<file path="src/rtl/usb_hs_rx_deframer_if.sv">
// usb_hs_rx_deframer_if: line-side inputs and packet-side byte stream of the HS receive deframer
interface usb_hs_rx_deframer_if;
  logic       data_in;
  logic       bit_valid;
  logic       squelch;
  logic [7:0] rx_data;
  logic       rx_valid;
  logic       rx_active;
  logic       rx_eop;
  logic       rx_error;
  modport master (input data_in, bit_valid, squelch, output rx_data, rx_valid, rx_active, rx_eop, rx_error);
  modport slave (output data_in, bit_valid, squelch, input rx_data, rx_valid, rx_active, rx_eop, rx_error);
endinterface

</file>
<file path="src/rtl/usb_hs_rx_deframer.sv">
// usb_hs_rx_deframer: SYNC hunt, NRZI decode, bit unstuffing, HS EOP detection and byte assembly
module usb_hs_rx_deframer #(
  parameter int SYNC_MIN_ZEROS = 12,
  parameter int MAX_PKT_BYTES  = 1027,
  parameter int CNT_W          = 11
) (
  input logic                 clock_480,
  input logic                 reset_n,
  usb_hs_rx_deframer_if.master rx
);
  localparam int ZW = $clog2(SYNC_MIN_ZEROS + 1);
  typedef enum logic [1:0] {IDLE, HUNT, DATA, ABORT} state_t;
  state_t state, state_n;
  logic prev_line, prev_n;
  logic [ZW-1:0] zero_cnt, zero_n;
  logic [2:0] ones_cnt, ones_n, bit_cnt, bit_n;
  logic [CNT_W-1:0] byte_cnt, byte_n;
  logic [7:0] sr, sr_n, data_q, data_n;
  logic valid_q, valid_n, active_q, active_n, eop_q, eop_n, err_q, err_n;
  logic dbit;
  logic [7:0] shifted;
  assign dbit    = ~(rx.data_in ^ prev_line);
  assign shifted = {dbit, sr[7:1]};
  assign rx.rx_data   = data_q;
  assign rx.rx_valid  = valid_q;
  assign rx.rx_active = active_q;
  assign rx.rx_eop    = eop_q;
  assign rx.rx_error  = err_q;
  // State and datapath registers; idle line is J, so prev_line resets high
  always_ff @(posedge clock_480 or negedge reset_n) begin
    if (!reset_n) begin
      state     <= IDLE;
      prev_line <= 1'b1;
      zero_cnt  <= '0;
      ones_cnt  <= '0;
      bit_cnt   <= '0;
      byte_cnt  <= '0;
      sr        <= '0;
      data_q    <= '0;
      valid_q   <= 1'b0;
      active_q  <= 1'b0;
      eop_q     <= 1'b0;
      err_q     <= 1'b0;
    end else begin
      state     <= state_n;
      prev_line <= prev_n;
      zero_cnt  <= zero_n;
      ones_cnt  <= ones_n;
      bit_cnt   <= bit_n;
      byte_cnt  <= byte_n;
      sr        <= sr_n;
      data_q    <= data_n;
      valid_q   <= valid_n;
      active_q  <= active_n;
      eop_q     <= eop_n;
      err_q     <= err_n;
    end
  end
  // Next-state logic; everything but the strobes holds when no bit is offered
  always_comb begin
    state_n  = state;
    prev_n   = prev_line;
    zero_n   = zero_cnt;
    ones_n   = ones_cnt;
    bit_n    = bit_cnt;
    byte_n   = byte_cnt;
    sr_n     = sr;
    data_n   = data_q;
    valid_n  = 1'b0;
    active_n = active_q;
    eop_n    = 1'b0;
    err_n    = 1'b0;
    if (rx.bit_valid) begin
      prev_n = rx.data_in;
      case (state)
        IDLE: begin
          zero_n  = '0;
          state_n = rx.squelch ? IDLE : HUNT;
        end
        HUNT: begin
          if (rx.squelch) state_n = IDLE;
          else if (!dbit) zero_n = (zero_cnt == ZW'(SYNC_MIN_ZEROS)) ? zero_cnt : zero_cnt + ZW'(1);
          else if (zero_cnt >= ZW'(SYNC_MIN_ZEROS)) begin
            state_n  = DATA;
            active_n = 1'b1;
            bit_n    = '0;
            ones_n   = '0;
            byte_n   = '0;
          end else zero_n = '0;
        end
        DATA: begin
          if (rx.squelch || byte_cnt > CNT_W'(MAX_PKT_BYTES)) begin
            err_n    = 1'b1;
            active_n = 1'b0;
            state_n  = rx.squelch ? IDLE : ABORT;
          end else if (ones_cnt == 3'd6) begin
            ones_n = '0;
            if (dbit) begin
              eop_n    = byte_cnt != '0;
              err_n    = byte_cnt == '0;
              active_n = 1'b0;
              state_n  = IDLE;
            end
          end else begin
            sr_n   = shifted;
            ones_n = dbit ? ones_cnt + 3'd1 : '0;
            bit_n  = bit_cnt + 3'd1;
            if (bit_cnt == 3'd7) begin
              data_n  = shifted;
              valid_n = 1'b1;
              byte_n  = byte_cnt + CNT_W'(1);
            end
          end
        end
        ABORT: begin
          if (rx.squelch || (ones_cnt == 3'd6 && dbit)) state_n = IDLE;
          else ones_n = dbit ? ones_cnt + 3'd1 : '0;
        end
        default: state_n = IDLE;
      endcase
    end
  end
endmodule

</file>
<file path="src/flat_wrapper.sv">
// flat-port wrapper written by rule: the top's interface ports become plain ports
module usb_hs_rx_deframer_flat 
#(
  parameter int SYNC_MIN_ZEROS = 12,
  parameter int MAX_PKT_BYTES  = 1027,
  parameter int CNT_W          = 11
)
  (clock_480, reset_n, rx_data_in, rx_bit_valid, rx_squelch, rx_rx_data, rx_rx_valid, rx_rx_active, rx_rx_eop, rx_rx_error);
  usb_hs_rx_deframer_if rx_i ();
  input logic clock_480;
  input logic reset_n;
  input wire logic [$bits(rx_i.data_in)-1:0] rx_data_in;
  input wire logic [$bits(rx_i.bit_valid)-1:0] rx_bit_valid;
  input wire logic [$bits(rx_i.squelch)-1:0] rx_squelch;
  output wire logic [$bits(rx_i.rx_data)-1:0] rx_rx_data;
  output wire logic [$bits(rx_i.rx_valid)-1:0] rx_rx_valid;
  output wire logic [$bits(rx_i.rx_active)-1:0] rx_rx_active;
  output wire logic [$bits(rx_i.rx_eop)-1:0] rx_rx_eop;
  output wire logic [$bits(rx_i.rx_error)-1:0] rx_rx_error;
  assign rx_i.data_in = rx_data_in;
  assign rx_i.bit_valid = rx_bit_valid;
  assign rx_i.squelch = rx_squelch;
  assign rx_rx_data = rx_i.rx_data;
  assign rx_rx_valid = rx_i.rx_valid;
  assign rx_rx_active = rx_i.rx_active;
  assign rx_rx_eop = rx_i.rx_eop;
  assign rx_rx_error = rx_i.rx_error;
  usb_hs_rx_deframer #(.SYNC_MIN_ZEROS(SYNC_MIN_ZEROS), .MAX_PKT_BYTES(MAX_PKT_BYTES), .CNT_W(CNT_W)) u_core (.clock_480(clock_480), .reset_n(reset_n), .rx(rx_i));
endmodule
</file>
<file path="config.mk">
export PLATFORM = ihp-sg13g2
export DESIGN_NAME = usb_hs_rx_deframer_flat
export DESIGN_NICKNAME = d
export VERILOG_FILES = /design/src/rtl/usb_hs_rx_deframer_if.sv /design/src/rtl/usb_hs_rx_deframer.sv /design/src/flat_wrapper.sv
export SDC_FILE = /design/constraint.sdc
export NUM_CORES = 1
export LEC_CHECK = 0
export ABC_AREA = 0
export BUFFER_PORTS_ARGS = -buffer_cell sg13g2_buf_1
export CAP_MARGIN = 20
export CORE_MARGIN = 25
export CORE_UTILIZATION = 54
export CTS_CLUSTER_DIAMETER = 100
export DETAILED_ROUTE_END_ITERATION = 7
export PLACE_DENSITY = 0.77
export SYNTH_ARGS = -nofsm -noshare
export SYNTH_HDL_FRONTEND = slang
export SYNTH_SLANG_ARGS = --single-unit
export TNS_END_PERCENT = 50
</file>
<file path="constraint.sdc">
create_clock -name clock_480 -period 1.3 [get_ports clock_480]
set_input_delay 0.13 -clock clock_480 [delete_from_list [all_inputs] [get_ports clock_480]]
set_output_delay 0.13 -clock clock_480 [all_outputs]
set_load 0.05 [all_outputs]
</file>
Word-level counts from Yosys, hierarchy flattened
Cells that the tools add are included.

Register bits after elaboration: 44. Input port bits: 5. Output and inout port bits: 12. Word-level logic and storage cells: 114.

$add $sub $neg: 4. Magnitude comparators: 2. Equal/unequal tests: 20. Multiplexer cells: 55. Bitwise operators: 4. Reductions and logical operators: 17.

Operator list (count): $mux 11 (6); $mux 3 (9); $mux 1 (22); $pmux 11 s2 (1); $reduce_and 7->1 (3); $mux 2 (8); $mux 4 (4); $add 11x1->11 const B (1); $gt 11x11->1 const B (1); $logic_not 11->1 (1); $reduce_bool 11->1 (1); $ne 2x2->1 const B (5); $reduce_and 5->1 (2); $ne 3x3->1 const B (3); $pmux 3 s3 (1); $pmux 2 s4 (1); $pmux 4 s2 (1); $reduce_and 8->1 (1); $add 3x1->3 const B (2); $eq 3x3->1 const B (2); $ne 2x1->1 const B (3); $ne 3x2->1 const B (2); $pmux 3 s2 (1); $reduce_and 6->1 (1); other kinds (15) (20).

Depth between registers and ports, before layout
Gate-level depths: netlist of run 1.

Depth after elaboration: 6. Gate-level depth with buffers: 8. Depth with buffers taken out: 5.

Least setup slack after synthesis of run 1
OpenSTA, ideal clock, no wires.

Path kind: register to register. Start: register u_core.state[1]. End: register u_core.sr[1]. Setup time: 0.122 ns. Arrival: 1.138 ns. Required time: 1.178 ns. Path slack: 0.040 ns. Cell stages (with the launch flop): 7. Buffers on the path: 2. Clock period less this slack: 1.260 ns. Cells stage by stage: dfrbpq_1 buf_8 nor2b_2 nand2_2 buf_4 nor4_2 mux2_1.

Word-level cells in the longest chain between the ends: 2.

RTL lines: start, declared (RTL line usb_hs_rx_deframer.sv:13) `state_t state, state_n;`; start signal, assigned (RTL line usb_hs_rx_deframer.sv:45) `state <= state_n;`; $eq 2x2->1 (RTL line usb_hs_rx_deframer.sv:75) `case (state)`; $reduce_and 4->1 (no source line); end signal, assigned (RTL line usb_hs_rx_deframer.sv:51) `sr <= sr_n;`; end, declared (RTL line usb_hs_rx_deframer.sv:18) `logic [7:0] sr, sr_n, data_q, data_n;`.

Every way passes these cells. A chain may end at the register's enable or synchronous reset.

Worst setup path in the final report of run 1
Start: register u_core.byte_cnt[2]. End: register u_core.sr[4].

Word-level cells in the longest chain between the ends: 4.

RTL lines: start, declared (RTL line usb_hs_rx_deframer.sv:17) `logic [CNT_W-1:0] byte_cnt, byte_n;`; start signal, assigned (RTL line usb_hs_rx_deframer.sv:50) `byte_cnt <= byte_n;`; $gt 11x11->1 (RTL line usb_hs_rx_deframer.sv:92) `if (rx.squelch || byte_cnt > CNT_W'(MAX_PKT_BYTES)) begin`; $logic_or 1x1->1 (RTL line usb_hs_rx_deframer.sv:92); $not 1->1 (no source line); $reduce_and 4->1 (no source line).

Every way passes these cells.

==> out/summary.txt, run 1 <==
FILL cells -> 375
Clk pin slew, worst setup/hold paths -> 0.05 ns
Main synth FF type -> dfrbpq_1
Wirelength per Cell -> 24.2 µm
First-pass GRT wire length -> 11300 µm
Chip Width -> 138 µm
Num rows -> 22
Pwr per Cell Area -> 590 nW/µm²
Mapped Nets -> 246
Syn. warnings -> 1
Die Span Y -> 138 µm
# diodes -> 0
Max Cap Viol -> 0
Layout Nets -> 294
Hold Crit Class -> in2reg
Die area -> 19000 µm²
Area grow syn2layout -> 10.7%
Leak -> 182 nW
Vias per cell -> 6.59
Crit path arrival time -> 1.34 ns
Final setup fails -> 0
Max incr delay on CP -> 0.23 ns
CTS sink count -> 43
GRT Total Usage -> 5.08%
Outcome -> finished, final reports clean
Core area -> 7220 µm²
Syn_area_per_cell -> 17.2 µm²
Slew headroom -> 90.0%
Cell family with the largest share of critical-path delay -> simple AND/OR/NAND/NOR gates
Most common cell in the netlist -> dfrbpq_1
Period utilization -> 94.6%
RSZ-0062 raised after global routing -> false
Vias in the first global route -> 1912
DRC -> 0
IO Port Bufs -> 16
Pins over their fanout limit -> 0
Sequential fraction of the synthesis area -> 50.7%
Worst hold slack -> 0.0975 ns
Final slew viol count -> 0
Final GP Congestion -> 0.475
Routed wl Metal4 -> 150 µm
Post-synthesis cell area -> 4150 µm²
Setup_tns -> 0 ns
Htree depth -> 3
CP Max Fanout -> 8
Worst path slowest cell -> dfrbpq_1
#FFs+latches synth -> 43
Synth area leader -> dfrbpq_1
Worst-margin pin slew -> 0.250 ns
CTS tree -> built
Xor/xnor share of the synthesized area -> 0.699%
Final min period -> 1.23 ns
Final hold vios -> 0
Layout cell share with drive strength beyond 1 -> 7.53%
Post-synth top area share -> 50.7%
Post-CTS Setup Inserts -> 0
Design area -> 4600 µm²
Yosys cell types -> 31
Vias post-DR -> 1923
Post-synthesis mux area share -> 6.99%
Main combinational cell family by area after synthesis -> simple AND/OR/NAND/NOR gates
Initial antenna violation count -> 0
Dpl hpwl -> 5330 µm
IO Pins -> 17
CP dominant cell by count -> nor4_2
Top cells by area, synth -> dfrbpq_1 (51%), mux2_1 (7.0%), o21ai_1 (5.0%), a21o_1 (3.7%), nand2_1 (3.3%)
Simple-gate area share of the yosys netlist -> 25.7%
F_max -> 813 MHz
Pin count of the biggest net entering global routing -> 9
Crit path buf inv count -> 2
Root buf cell -> buf_4
Clk Latency, worst-skew pair -> 0.23 ns
Wire length on Metal2 -> 3620 µm
Startpoint types -> flip-flop
Iter 0 DRT Violations -> 147
Clock skew -> 0.00846 ns
Compound-Gate Fraction of Synth Area -> 12.4%
Well Taps -> 0
Post-route ant nets -> 0
Crit Path Class -> reg2reg
Crit-path cells -> nor4_2 -> a21oi_2 -> buf_2 -> nor4_2 -> buf_8 -> mux2_1
Commonest cells in the synthesized netlist -> dfrbpq_1 (43), o21ai_1 (23), nand2_1 (19), nor2_1 (19), mux2_1 (16)
Total Wirelength -> 7070 µm
CTS buffer count -> 9
Worst Path Required -> 1.41 ns
Initial Util -> 57.5%
GRT overflow -> 0
Metal3 wire length -> 3300 µm
Clock Path Buffers -> 2
Post-Synthesis Cells -> 241
CP endpoint kind -> flip-flop
Pre-antenna DRT Iters -> 4
Area after DPL -> 4420 µm²
Peak VDD IR -> 4.76 mV
Highest Signal Layer -> Metal4
## per-layer routing
metal	GRT usage [%]	up-vias
Metal1	-	1002
Metal2	11.9	884
Metal5	0	-
Metal3	8.71	37
Metal4	0	0
## cell type report
type                       count  area (µm²)  share of cell area, %
clock buffer                   9         131                   2.84
timing repair buffer          45         365                   7.93
inverter                      11        59.9                   1.30
clock inverter                 5        27.2                  0.591
multi-input combinational    179        1910                   41.6
sequential                    43        2110                   45.8
## power breakdown
group	internal (mW)	switching (mW)
combinational	0.0873	0.147
sequential	1.87	0.0452
clock	0.266	0.299
total	2.22	0.492
## timing repair
item,CTS,global route
setup endpoints to repair,0,18
hold endpoints to repair,0,0
hold buffers,0,0
resized for setup,0,5
## cell usage in the layout, fill, tap and decap left out, types with 3 or more instances in the layout
master / n
nor2_1: 19
nand2_1: 18
buf_1: 40
a22oi_1: 3
or3_1: 5
nand2b_1: 5
nand4_1: 5
buf_2: 3
o21ai_1: 23
or4_1: 4
inv_1: 16
nor4_1: 9
nor4_2: 3
nand3_1: 12
nor3_1: 12
buf_4: 9
nor2b_1: 5
and3_1: 4
a21o_1: 12
mux2_1: 16
dfrbpq_1: 43
a21oi_1: 12
## through the flow
stage	setup WS, ns	cells	total power [mW]	utilization (%)
global placement	0.0583	278	2.16	61.2
finish	0.0704	292	2.71	63.7
floorplan	0.0404	241	2.07	-
CTS	0.0290	292	2.73	63.3
global route	0.00520	292	2.81	63.7
detailed placement	0.0610	278	2.16	61.2
## state kept, by name (all words and copies together) (netlist names)
signal / cells
u_core.sr: 7
u_core.rx.rx_data: 8
u_core.bit_cnt: 3
u_core.byte_cnt: 11
u_core.prev_line: 1
u_core.rx.rx_eop: 1
u_core.rx.rx_error: 1
u_core.rx.rx_valid: 1
u_core.rx.rx_active: 1
u_core.zero_cnt: 4
u_core.state: 2
u_core.ones_cnt: 3
## worst reg2reg max path, delay by kind of cell (launching register included)
kind | cells | stage delay [ns]
compound gates | 1 | 0.10
buf+inv | 2 | 0.27
mux | 1 | 0.16
simple gates | 2 | 0.36
flops | 1 | 0.23
## logic make-up after synthesis
family / count (synthesis)
xor gates and xnor gates: 2
and+or+nand+nor: 110
buffers and inverters: 19
AOI/OAI and AO/OA: 51
DFF: 43
muxes: 16
## final timing paths
check	start	endpoint	slack (ns)	cells past startpoint
max	u_core.byte_cnt[2]$_DFFE_PN0P_	u_core.sr[4]$_DFFE_PN0P_	0.07	6
max in group asynchronous	reset_n	u_core.ones_cnt[0]$_DFFE_PN0P_	0.73	3
max reg2reg	u_core.byte_cnt[2]$_DFFE_PN0P_	u_core.sr[4]$_DFFE_PN0P_	0.07	6
min	rx_data_in	u_core.prev_line$_DFFE_PN1P_	0.1	2
min reg2reg	u_core.rx.rx_active$_DFFE_PN0P_	u_core.rx.rx_active$_DFFE_PN0P_	0.30	2
min in group asynchronous	reset_n	u_core.byte_cnt[9]$_DFFE_PN0P_	0.20	1
No activity file was read; power rests on OpenSTA's default activity.
==> run 2, diff against run 1 <==
- ABC_CLOCK_PERIOD_IN_PS: default -> 1000
- clock period: 1.3 -> 1 ns (I/O delays scaled with it)
==> run 2 against run 1 <==
Compared with the run above:
- the flow now finishes with violations (negative setup slack)
- register-to-register slack lost 0.29 ns
- sequential cell count is the same
- clock power grew 34%
- global-route usage grew 0.88 points
- clock skew shrank 0.0028 ns
- sequential power grew 30%
- combinational power grew 99%
- hold slack gained 0.027 ns
- non-clock buffer count grew 81
- final cell count grew 28%
- largest power group unchanged
==> out/summary.txt, run 2 (synthesis results as in run 1) <==
Slew headroom -> 90.8% (+0.77 points)
Largest register by flop count -> u_core.byte_cnt
Peak VDD IR -> 6.52 mV (+37%)
Placed insts -> 342 (+23%)
IO Port Bufs -> 16 (unchanged)
Design Power -> 3.71 mW (+37%)
Final slew viol count -> 0 (unchanged)
Crit path arrival time -> 1.33 ns (about the same)
Most frequent cells in the layout -> buf_1 (104), dfrbpq_1 (34), o21ai_1 (23)
CP endpoint kind -> flip-flop
Clk Latency, worst-skew pair -> 0.23 ns (about the same)
Final core utilization -> 74.6% (+11 points)
Final GP Congestion -> 0.489 (+3.0%)
RSZ-0062 raised after global routing -> true
FILL cells -> 296 (-21%)
Root buf cell -> buf_4
GRT overflow -> 0 (unchanged)
Pin count of the biggest net entering global routing -> 9 (unchanged)
R2R depth -> 7 (+1)
CP Max Fanout -> 3 (-5)
Iter 0 DRT Violations -> 152 (+3.4%)
Pre-antenna DRT Iters -> 4 (unchanged)
Chip Width -> 138 µm (unchanged)
Period utilization -> 122% (+27 points)
CTS buffer count -> 9 (unchanged)
Max reg flops -> 11 (unchanged)
Num rows -> 22 (unchanged)
Initial antenna violation count -> 0 (unchanged)
Gate power share -> 12.6% (+4.0 points)
Worst-margin pin slew -> 0.231 ns (-0.0193 ns)
CTS tree -> built
Startpoint types -> flip-flop
Clk pin slew, worst setup/hold paths -> 0.04 ns (about the same)
R2R Path Start -> u_core.byte_cnt[9]$_DFFE_PN0P_
Hold Path End -> u_core.prev_line$_DFFE_PN1P_
Min-delay src -> rx_data_in
Worst hold slack -> 0.124 ns (+0.0266 ns)
Initial Util -> 57.5% (unchanged)
Total Wirelength -> 8180 µm (+16%)
Area grow syn2layout -> 29.7%
Core area -> 7220 µm² (unchanged)
Clock skew -> 0.00562 ns (-0.00283 ns)
Final setup fails -> 39 (+39)
Reg power frac -> 66.9% (-3.6 points)
FF-to-FF setup slack -> -0.22 ns (-0.29 ns)
CTS sink count -> 43 (unchanged)
Die area -> 19000 µm² (unchanged)
Htree depth -> 3 (unchanged)
Commonest non-fill, non-tap cell in the layout -> buf_1
Final non-filler cell total -> 375 (+28%)
Final hold vios -> 0 (unchanged)
First-pass GRT wire length -> 13300 µm (+18%)
Outcome -> complete, but fails checks
Leak -> 150 nW (-18%)
# diodes -> 0 (unchanged)
Clk pwr share -> 20.5% (-0.3 points)
Vias in the first global route -> 2286 (+20%)
Crit Path Class -> reg2reg
GRT Total Usage -> 5.95% (+0.88 points)
Pwr per Cell Area -> 687 nW/µm² (+17%)
Max Cap Viol -> 0 (unchanged)
Well Taps -> 0 (unchanged)
Post-route ant nets -> 0 (unchanged)
Switching share of total power -> 18.5% (+0.39 points)
Clock Path Buffers -> 2 (unchanged)
F_max -> 823 MHz (+1.1%)
Layout cell share with drive strength beyond 1 -> 18.1% (+11 points)
DRC -> 0 (unchanged)
Final min period -> 1.22 ns (-0.0138 ns)
Dpl hpwl -> 6010 µm (+13%)
IO Pins -> 17 (unchanged)
Layout Nets -> 375 (+28%)
Failing checks -> negative setup slack
Die Span Y -> 138 µm (unchanged)
Pins over their fanout limit -> 0 (unchanged)
Wirelength per Cell -> 21.8 µm (-9.9%)
Hold Crit Depth -> 3 (+1)
Hold Crit Class -> in2reg
Internal power -> 3.02 mW (+36%)
Vias post-DR -> 2260 (+18%)
R2R Path End -> u_core.byte_cnt[9]$_DFFE_PN0P_
Final setup margin -> -0.216 ns (-0.286 ns)
Vias per cell -> 6.03 (-8.5%)
Worst Path Required -> 1.11 ns (-0.30 ns)
Switching Power -> 0.686 mW (+39%)
-- run 2: cell count changes in the layout (fill, tap and decap cells not counted), moves of 4 or more --
cell and delta:
buf_2 +15, nor2_2 +4, nor4_2 +4, buf_4 +4
nor4_1 -4, nor3_2 +5, nor3_1 -5, nor2_1 -4
buf_1 +64, dfrbpq_2 +9, dfrbpq_1 -9
-- run 2: metal layers --
layer	vias to the layer above	GRT usage, %	wire length, µm
Metal3	95	9.44	3530
Metal1	1170	-	-
Metal2	995	14.9	4190
Metal5	-	0	0
Metal4	0	0.118	467
-- run 2: power groups by stage --
stage | sequential (mW) | clock (mW) | combinational, mW
5_1_grt | 2.48 | 0.857 | 0.516
2_1_floorplan | 2.51 | 0 | 0.185
6_report | 2.48 | 0.759 | 0.467
3_5_place_dp | 2.50 | 0 | 0.407
3_3_place_gp | 2.50 | 0 | 0.402
4_1_cts | 2.48 | 0.780 | 0.451
-- run 2: final cells by class --
cell class | count | area [µm²] | area share [%]
Clock inverter | 5 | 27.2 | 0.505
Sequential cell | 43 | 2120 | 39.4
Clock buffer | 11 | 145 | 2.69
Multi-Input combinational cell | 179 | 2030 | 37.6
Inverter | 11 | 59.9 | 1.11
Timing Repair Buffer | 126 | 1010 | 18.7
-- run 2: worst max-delay path by stage --
stage / startpoint / to / cells past startpoint
after floorplan: u_core.state[1]$_DFFE_PN0P_ / u_core.sr[1]$_DFFE_PN0P_ / 6
after global placement: u_core.byte_cnt[9]$_DFFE_PN0P_ / u_core.rx.rx_data[5]$_DFFE_PN0P_ / 5
after detailed placement: u_core.byte_cnt[9]$_DFFE_PN0P_ / u_core.rx.rx_data[1]$_DFFE_PN0P_ / 5
after CTS: u_core.byte_cnt[8]$_DFFE_PN0P_ / u_core.byte_cnt[9]$_DFFE_PN0P_ / 7
after global routing: u_core.byte_cnt[9]$_DFFE_PN0P_ / u_core.byte_cnt[9]$_DFFE_PN0P_ / 7
final: u_core.byte_cnt[9]$_DFFE_PN0P_ / u_core.byte_cnt[9]$_DFFE_PN0P_ / 7
-- run 2: what timing repair did --
item / 4_1_cts / 5_1_grt
setup buffers: 13 / 5
setup endpoints to repair: 40 / 42
resized for setup: 15 / 16
pin swaps: 16 / 20
hold buffers: 0 / 0
-- run 2: critical path, stage by stage, from the launching register on --
cell      delay [ns]
dfrbpq_2        0.20
or4_1           0.22
o21ai_1         0.16
buf_1           0.12
nand3_1         0.09
buf_2           0.12
or4_1           0.16
nand3_1         0.04
-- run 2: through the flow --
step	setup TNS [ns]	worst slack, ns	cell area [µm²]
6_report	-5.76	-0.216	5390
5_1_grt	-7.84	-0.275	5390
4_1_cts	-4.83	-0.190	5300
3_5_place_dp	-5.09	-0.206	4940
3_3_place_gp	-3.88	-0.167	4940
2_1_floorplan	-4.34	-0.211	4170
==> run 3, diff against run 2 <==
- CORE_UTILIZATION: 54 -> 48
- PLACE_DENSITY: 0.77 -> 0.69
==> run 3 against run 2 <==
Compared with the run above:
- the flow still finishes with violations (negative setup slack)
- first-iteration DRC count shrank 13%
- sequential power is essentially flat
- non-clock buffer count grew 2
- register-to-register slack is essentially flat
- sequential share of layout area shrank 0.41 points
- final area grew 0.98%
- hold slack lost 0.065 ns
- core utilization shrank 9.5 points
- critical endpoint is now u_core.ones_cnt[2]$_DFFE_PN0P_
- fmax is essentially flat
- final cell count grew 0.53%
- routed wire length shrank 3.3%
==> out/summary.txt, run 3 (synthesis results as in run 1) <==
Multi-input gate area -> 2020 µm² (-0.45%)
Final setup fails -> 37 (-5.1%)
Design area -> 5440 µm² (+0.98%)
Final setup margin -> -0.216 ns (+0.000283 ns)
Area grow syn2layout -> 31.0%
Outcome -> complete, but fails checks
Metal2 usage -> 13.8% (-1.0 points)
Iter 0 DRT Violations -> 133 (-13%)
Final core utilization -> 65.1% (-9.5 points)
Slew headroom -> 89.8% (-1.0 points)
Pre-antenna DRT Iters -> 4 (unchanged)
Crit path arrival time -> 1.32 ns (about the same)
Dpl hpwl -> 5940 µm (-1.3%)
Commonest non-fill, non-tap cell in the layout -> buf_1
Hold Crit Class -> in2reg
Core area -> 8360 µm² (+16%)
Clk Latency, worst-skew pair -> 0.23 ns (about the same)
Crit-path cells -> or4_1 -> buf_1 -> o21ai_1 -> nand2b_1 -> buf_1 -> o21ai_1 -> nand3_1
CTS tree -> built
Layout cell share with drive strength beyond 1 -> 17.2% (-0.89 points)
Max reg flops -> 11 (unchanged)
CTS buffer count -> 9 (unchanged)
Vias in the first global route -> 2169 (-5.1%)
CP Max Fanout -> 4 (+1)
Cts hold-fix bufs -> 0 (unchanged)
Peak VDD IR -> 5.66 mV (-13%)
CP endpoint kind -> flip-flop
Clock skew -> 0.00389 ns (-0.00173 ns)
Worst Path Required -> 1.10 ns (about the same)
Gr busiest metal -> Metal2
Crit path buf inv count -> 2 (unchanged)
Max Cap Viol -> 0 (unchanged)
Initial Util -> 49.7% (-7.8 points)
CTS sink count -> 43 (unchanged)
F_max -> 823 MHz (about the same)
Failing checks -> negative setup slack
Final min period -> 1.22 ns (-0.000283 ns)
Final hold vios -> 0 (unchanged)
Total Wirelength -> 7910 µm (-3.3%)
GRT overflow -> 0 (unchanged)
Pin count of the biggest net entering global routing -> 9 (unchanged)
Well Taps -> 0 (unchanged)
Die Span Y -> 143 µm (+3.9%)
Seq. cell area -> 2120 µm² (about the same)
Layout Nets -> 377 (+0.53%)
Leak -> 206 nW (+37%)
Min-delay src -> rx_data_in
Period utilization -> 122% (about the same)
Clk pin slew, worst setup/hold paths -> 0.04 ns (about the same)
Initial antenna violation count -> 0 (unchanged)
Area after DPL -> 5000 µm² (+1.2%)
Root buf cell -> buf_4
Placed insts -> 350 (+2.3%)
Startpoint types -> flip-flop
Max incr delay on CP -> 0.23 ns (about the same)
Wirelength per Cell -> 21.0 µm (-3.8%)
Die area -> 20500 µm² (+7.9%)
Most frequent cells in the layout -> buf_1 (105), dfrbpq_1 (35), o21ai_1 (23)
Placement Setup Slack -> -0.188 ns (+0.0179 ns)
Largest register by flop count -> u_core.byte_cnt
Worst-margin pin slew -> 0.256 ns (+0.0253 ns)
Metal3 Track Usage GR -> 8.22% (-1.2 points)
FILL cells -> 447 (+51%)
Post-route ant nets -> 0 (unchanged)
Final slew viol count -> 0 (unchanged)
Final GP Congestion -> 0.501 (+2.3%)
CP startpoint -> u_core.byte_cnt[7]$_DFFE_PN0P_
Chip Width -> 143 µm (+3.9%)
Final non-filler cell total -> 377 (+0.53%)
IO Port Bufs -> 16 (unchanged)
Design Power -> 3.75 mW (+1.2%)
Crit Path Class -> reg2reg
# diodes -> 0 (unchanged)
Cell family with the largest share of critical-path delay -> simple AND/OR/NAND/NOR gates
IO Pins -> 17 (unchanged)
Vias per cell -> 5.79 (-3.9%)
Vias post-DR -> 2184 (-3.4%)
Clock Path Buffers -> 2 (unchanged)
Pwr per Cell Area -> 689 nW/µm² (+0.26%)
Pins over their fanout limit -> 0 (unchanged)
R2R Path Start -> u_core.byte_cnt[7]$_DFFE_PN0P_
First-pass GRT wire length -> 12300 µm (-8.1%)
Num rows -> 24 (+9.1%)
RSZ-0062 raised after global routing -> true
Metal4 usage -> 0.0929% (-0.025 points)
Worst path slowest cell -> or4_1
DRC -> 0 (unchanged)
Htree depth -> 3 (unchanged)
GRT Total Usage -> 5.36% (-0.59 points)
run 3: cell types whose count changed in the layout (fill, tap and decap cells not counted), sizes merged:
| cell | previous run | this run |
|---|---|---|
| buf | 137 | 139 |
run 3: layout make-up:
class / count / area share [%]
inverters: 11 / 1.10
clock buffers: 11 / 2.67
repair buffers: 128 / 19.7
multi-input cells: 179 / 37.1
clock inverters: 5 / 0.500
flip-flops and latches: 43 / 39.0
run 3: what timing repair did:
item | CTS | global route
pin swaps | 16 | 9
endpoints found under the setup margin | 42 | 42
gates resized for setup | 18 | 17
setup buffers | 7 | 4
run 3: power by group:
| part | switching (mW) | total (mW) | internal [mW] |
|---|---|---|---|
| Sequential | 0.0514 | 2.49 | 2.44 |
| Combinational | 0.259 | 0.515 | 0.256 |
| Clock | 0.379 | 0.747 | 0.368 |
| Total | 0.690 | 3.75 | 3.06 |
run 3: per-layer routing:
layer | part of all wire (%) | wire [µm]
Metal4 | 4.0 | 315
Metal3 | 42 | 3320
Metal2 | 54 | 4280
Metal5 | 0 | 0
run 3: worst paths after layout:
kind / cells past startpoint / to / slack [ns]
setup / recovery: 7 / u_core.ones_cnt[2]$_DFFE_PN0P_ / -0.22
hold / removal: 2 / u_core.prev_line$_DFFE_PN1P_ / 0.06
setup reg to reg: 7 / u_core.ones_cnt[2]$_DFFE_PN0P_ / -0.22
hold reg to reg: 2 / u_core.rx.rx_data[7]$_DFFE_PN0P_ / 0.30
max in group asynchronous: 3 / u_core.sr[4]$_DFFE_PN0P_ / 0.52
min in group asynchronous: 2 / u_core.prev_line$_DFFE_PN1P_ / 0.29
run 3: per-stage QoR:
| stage | hold slack [ns] | TNS, ns |
|---|---|---|
| floorplan | 0.172 | -4.34 |
| global placement | 0.288 | -4.06 |
| detailed placement | 0.293 | -4.55 |
| CTS | 0.0516 | -3.86 |
| global route | 0.0459 | -8.34 |
| finish | 0.0592 | -5.65 |
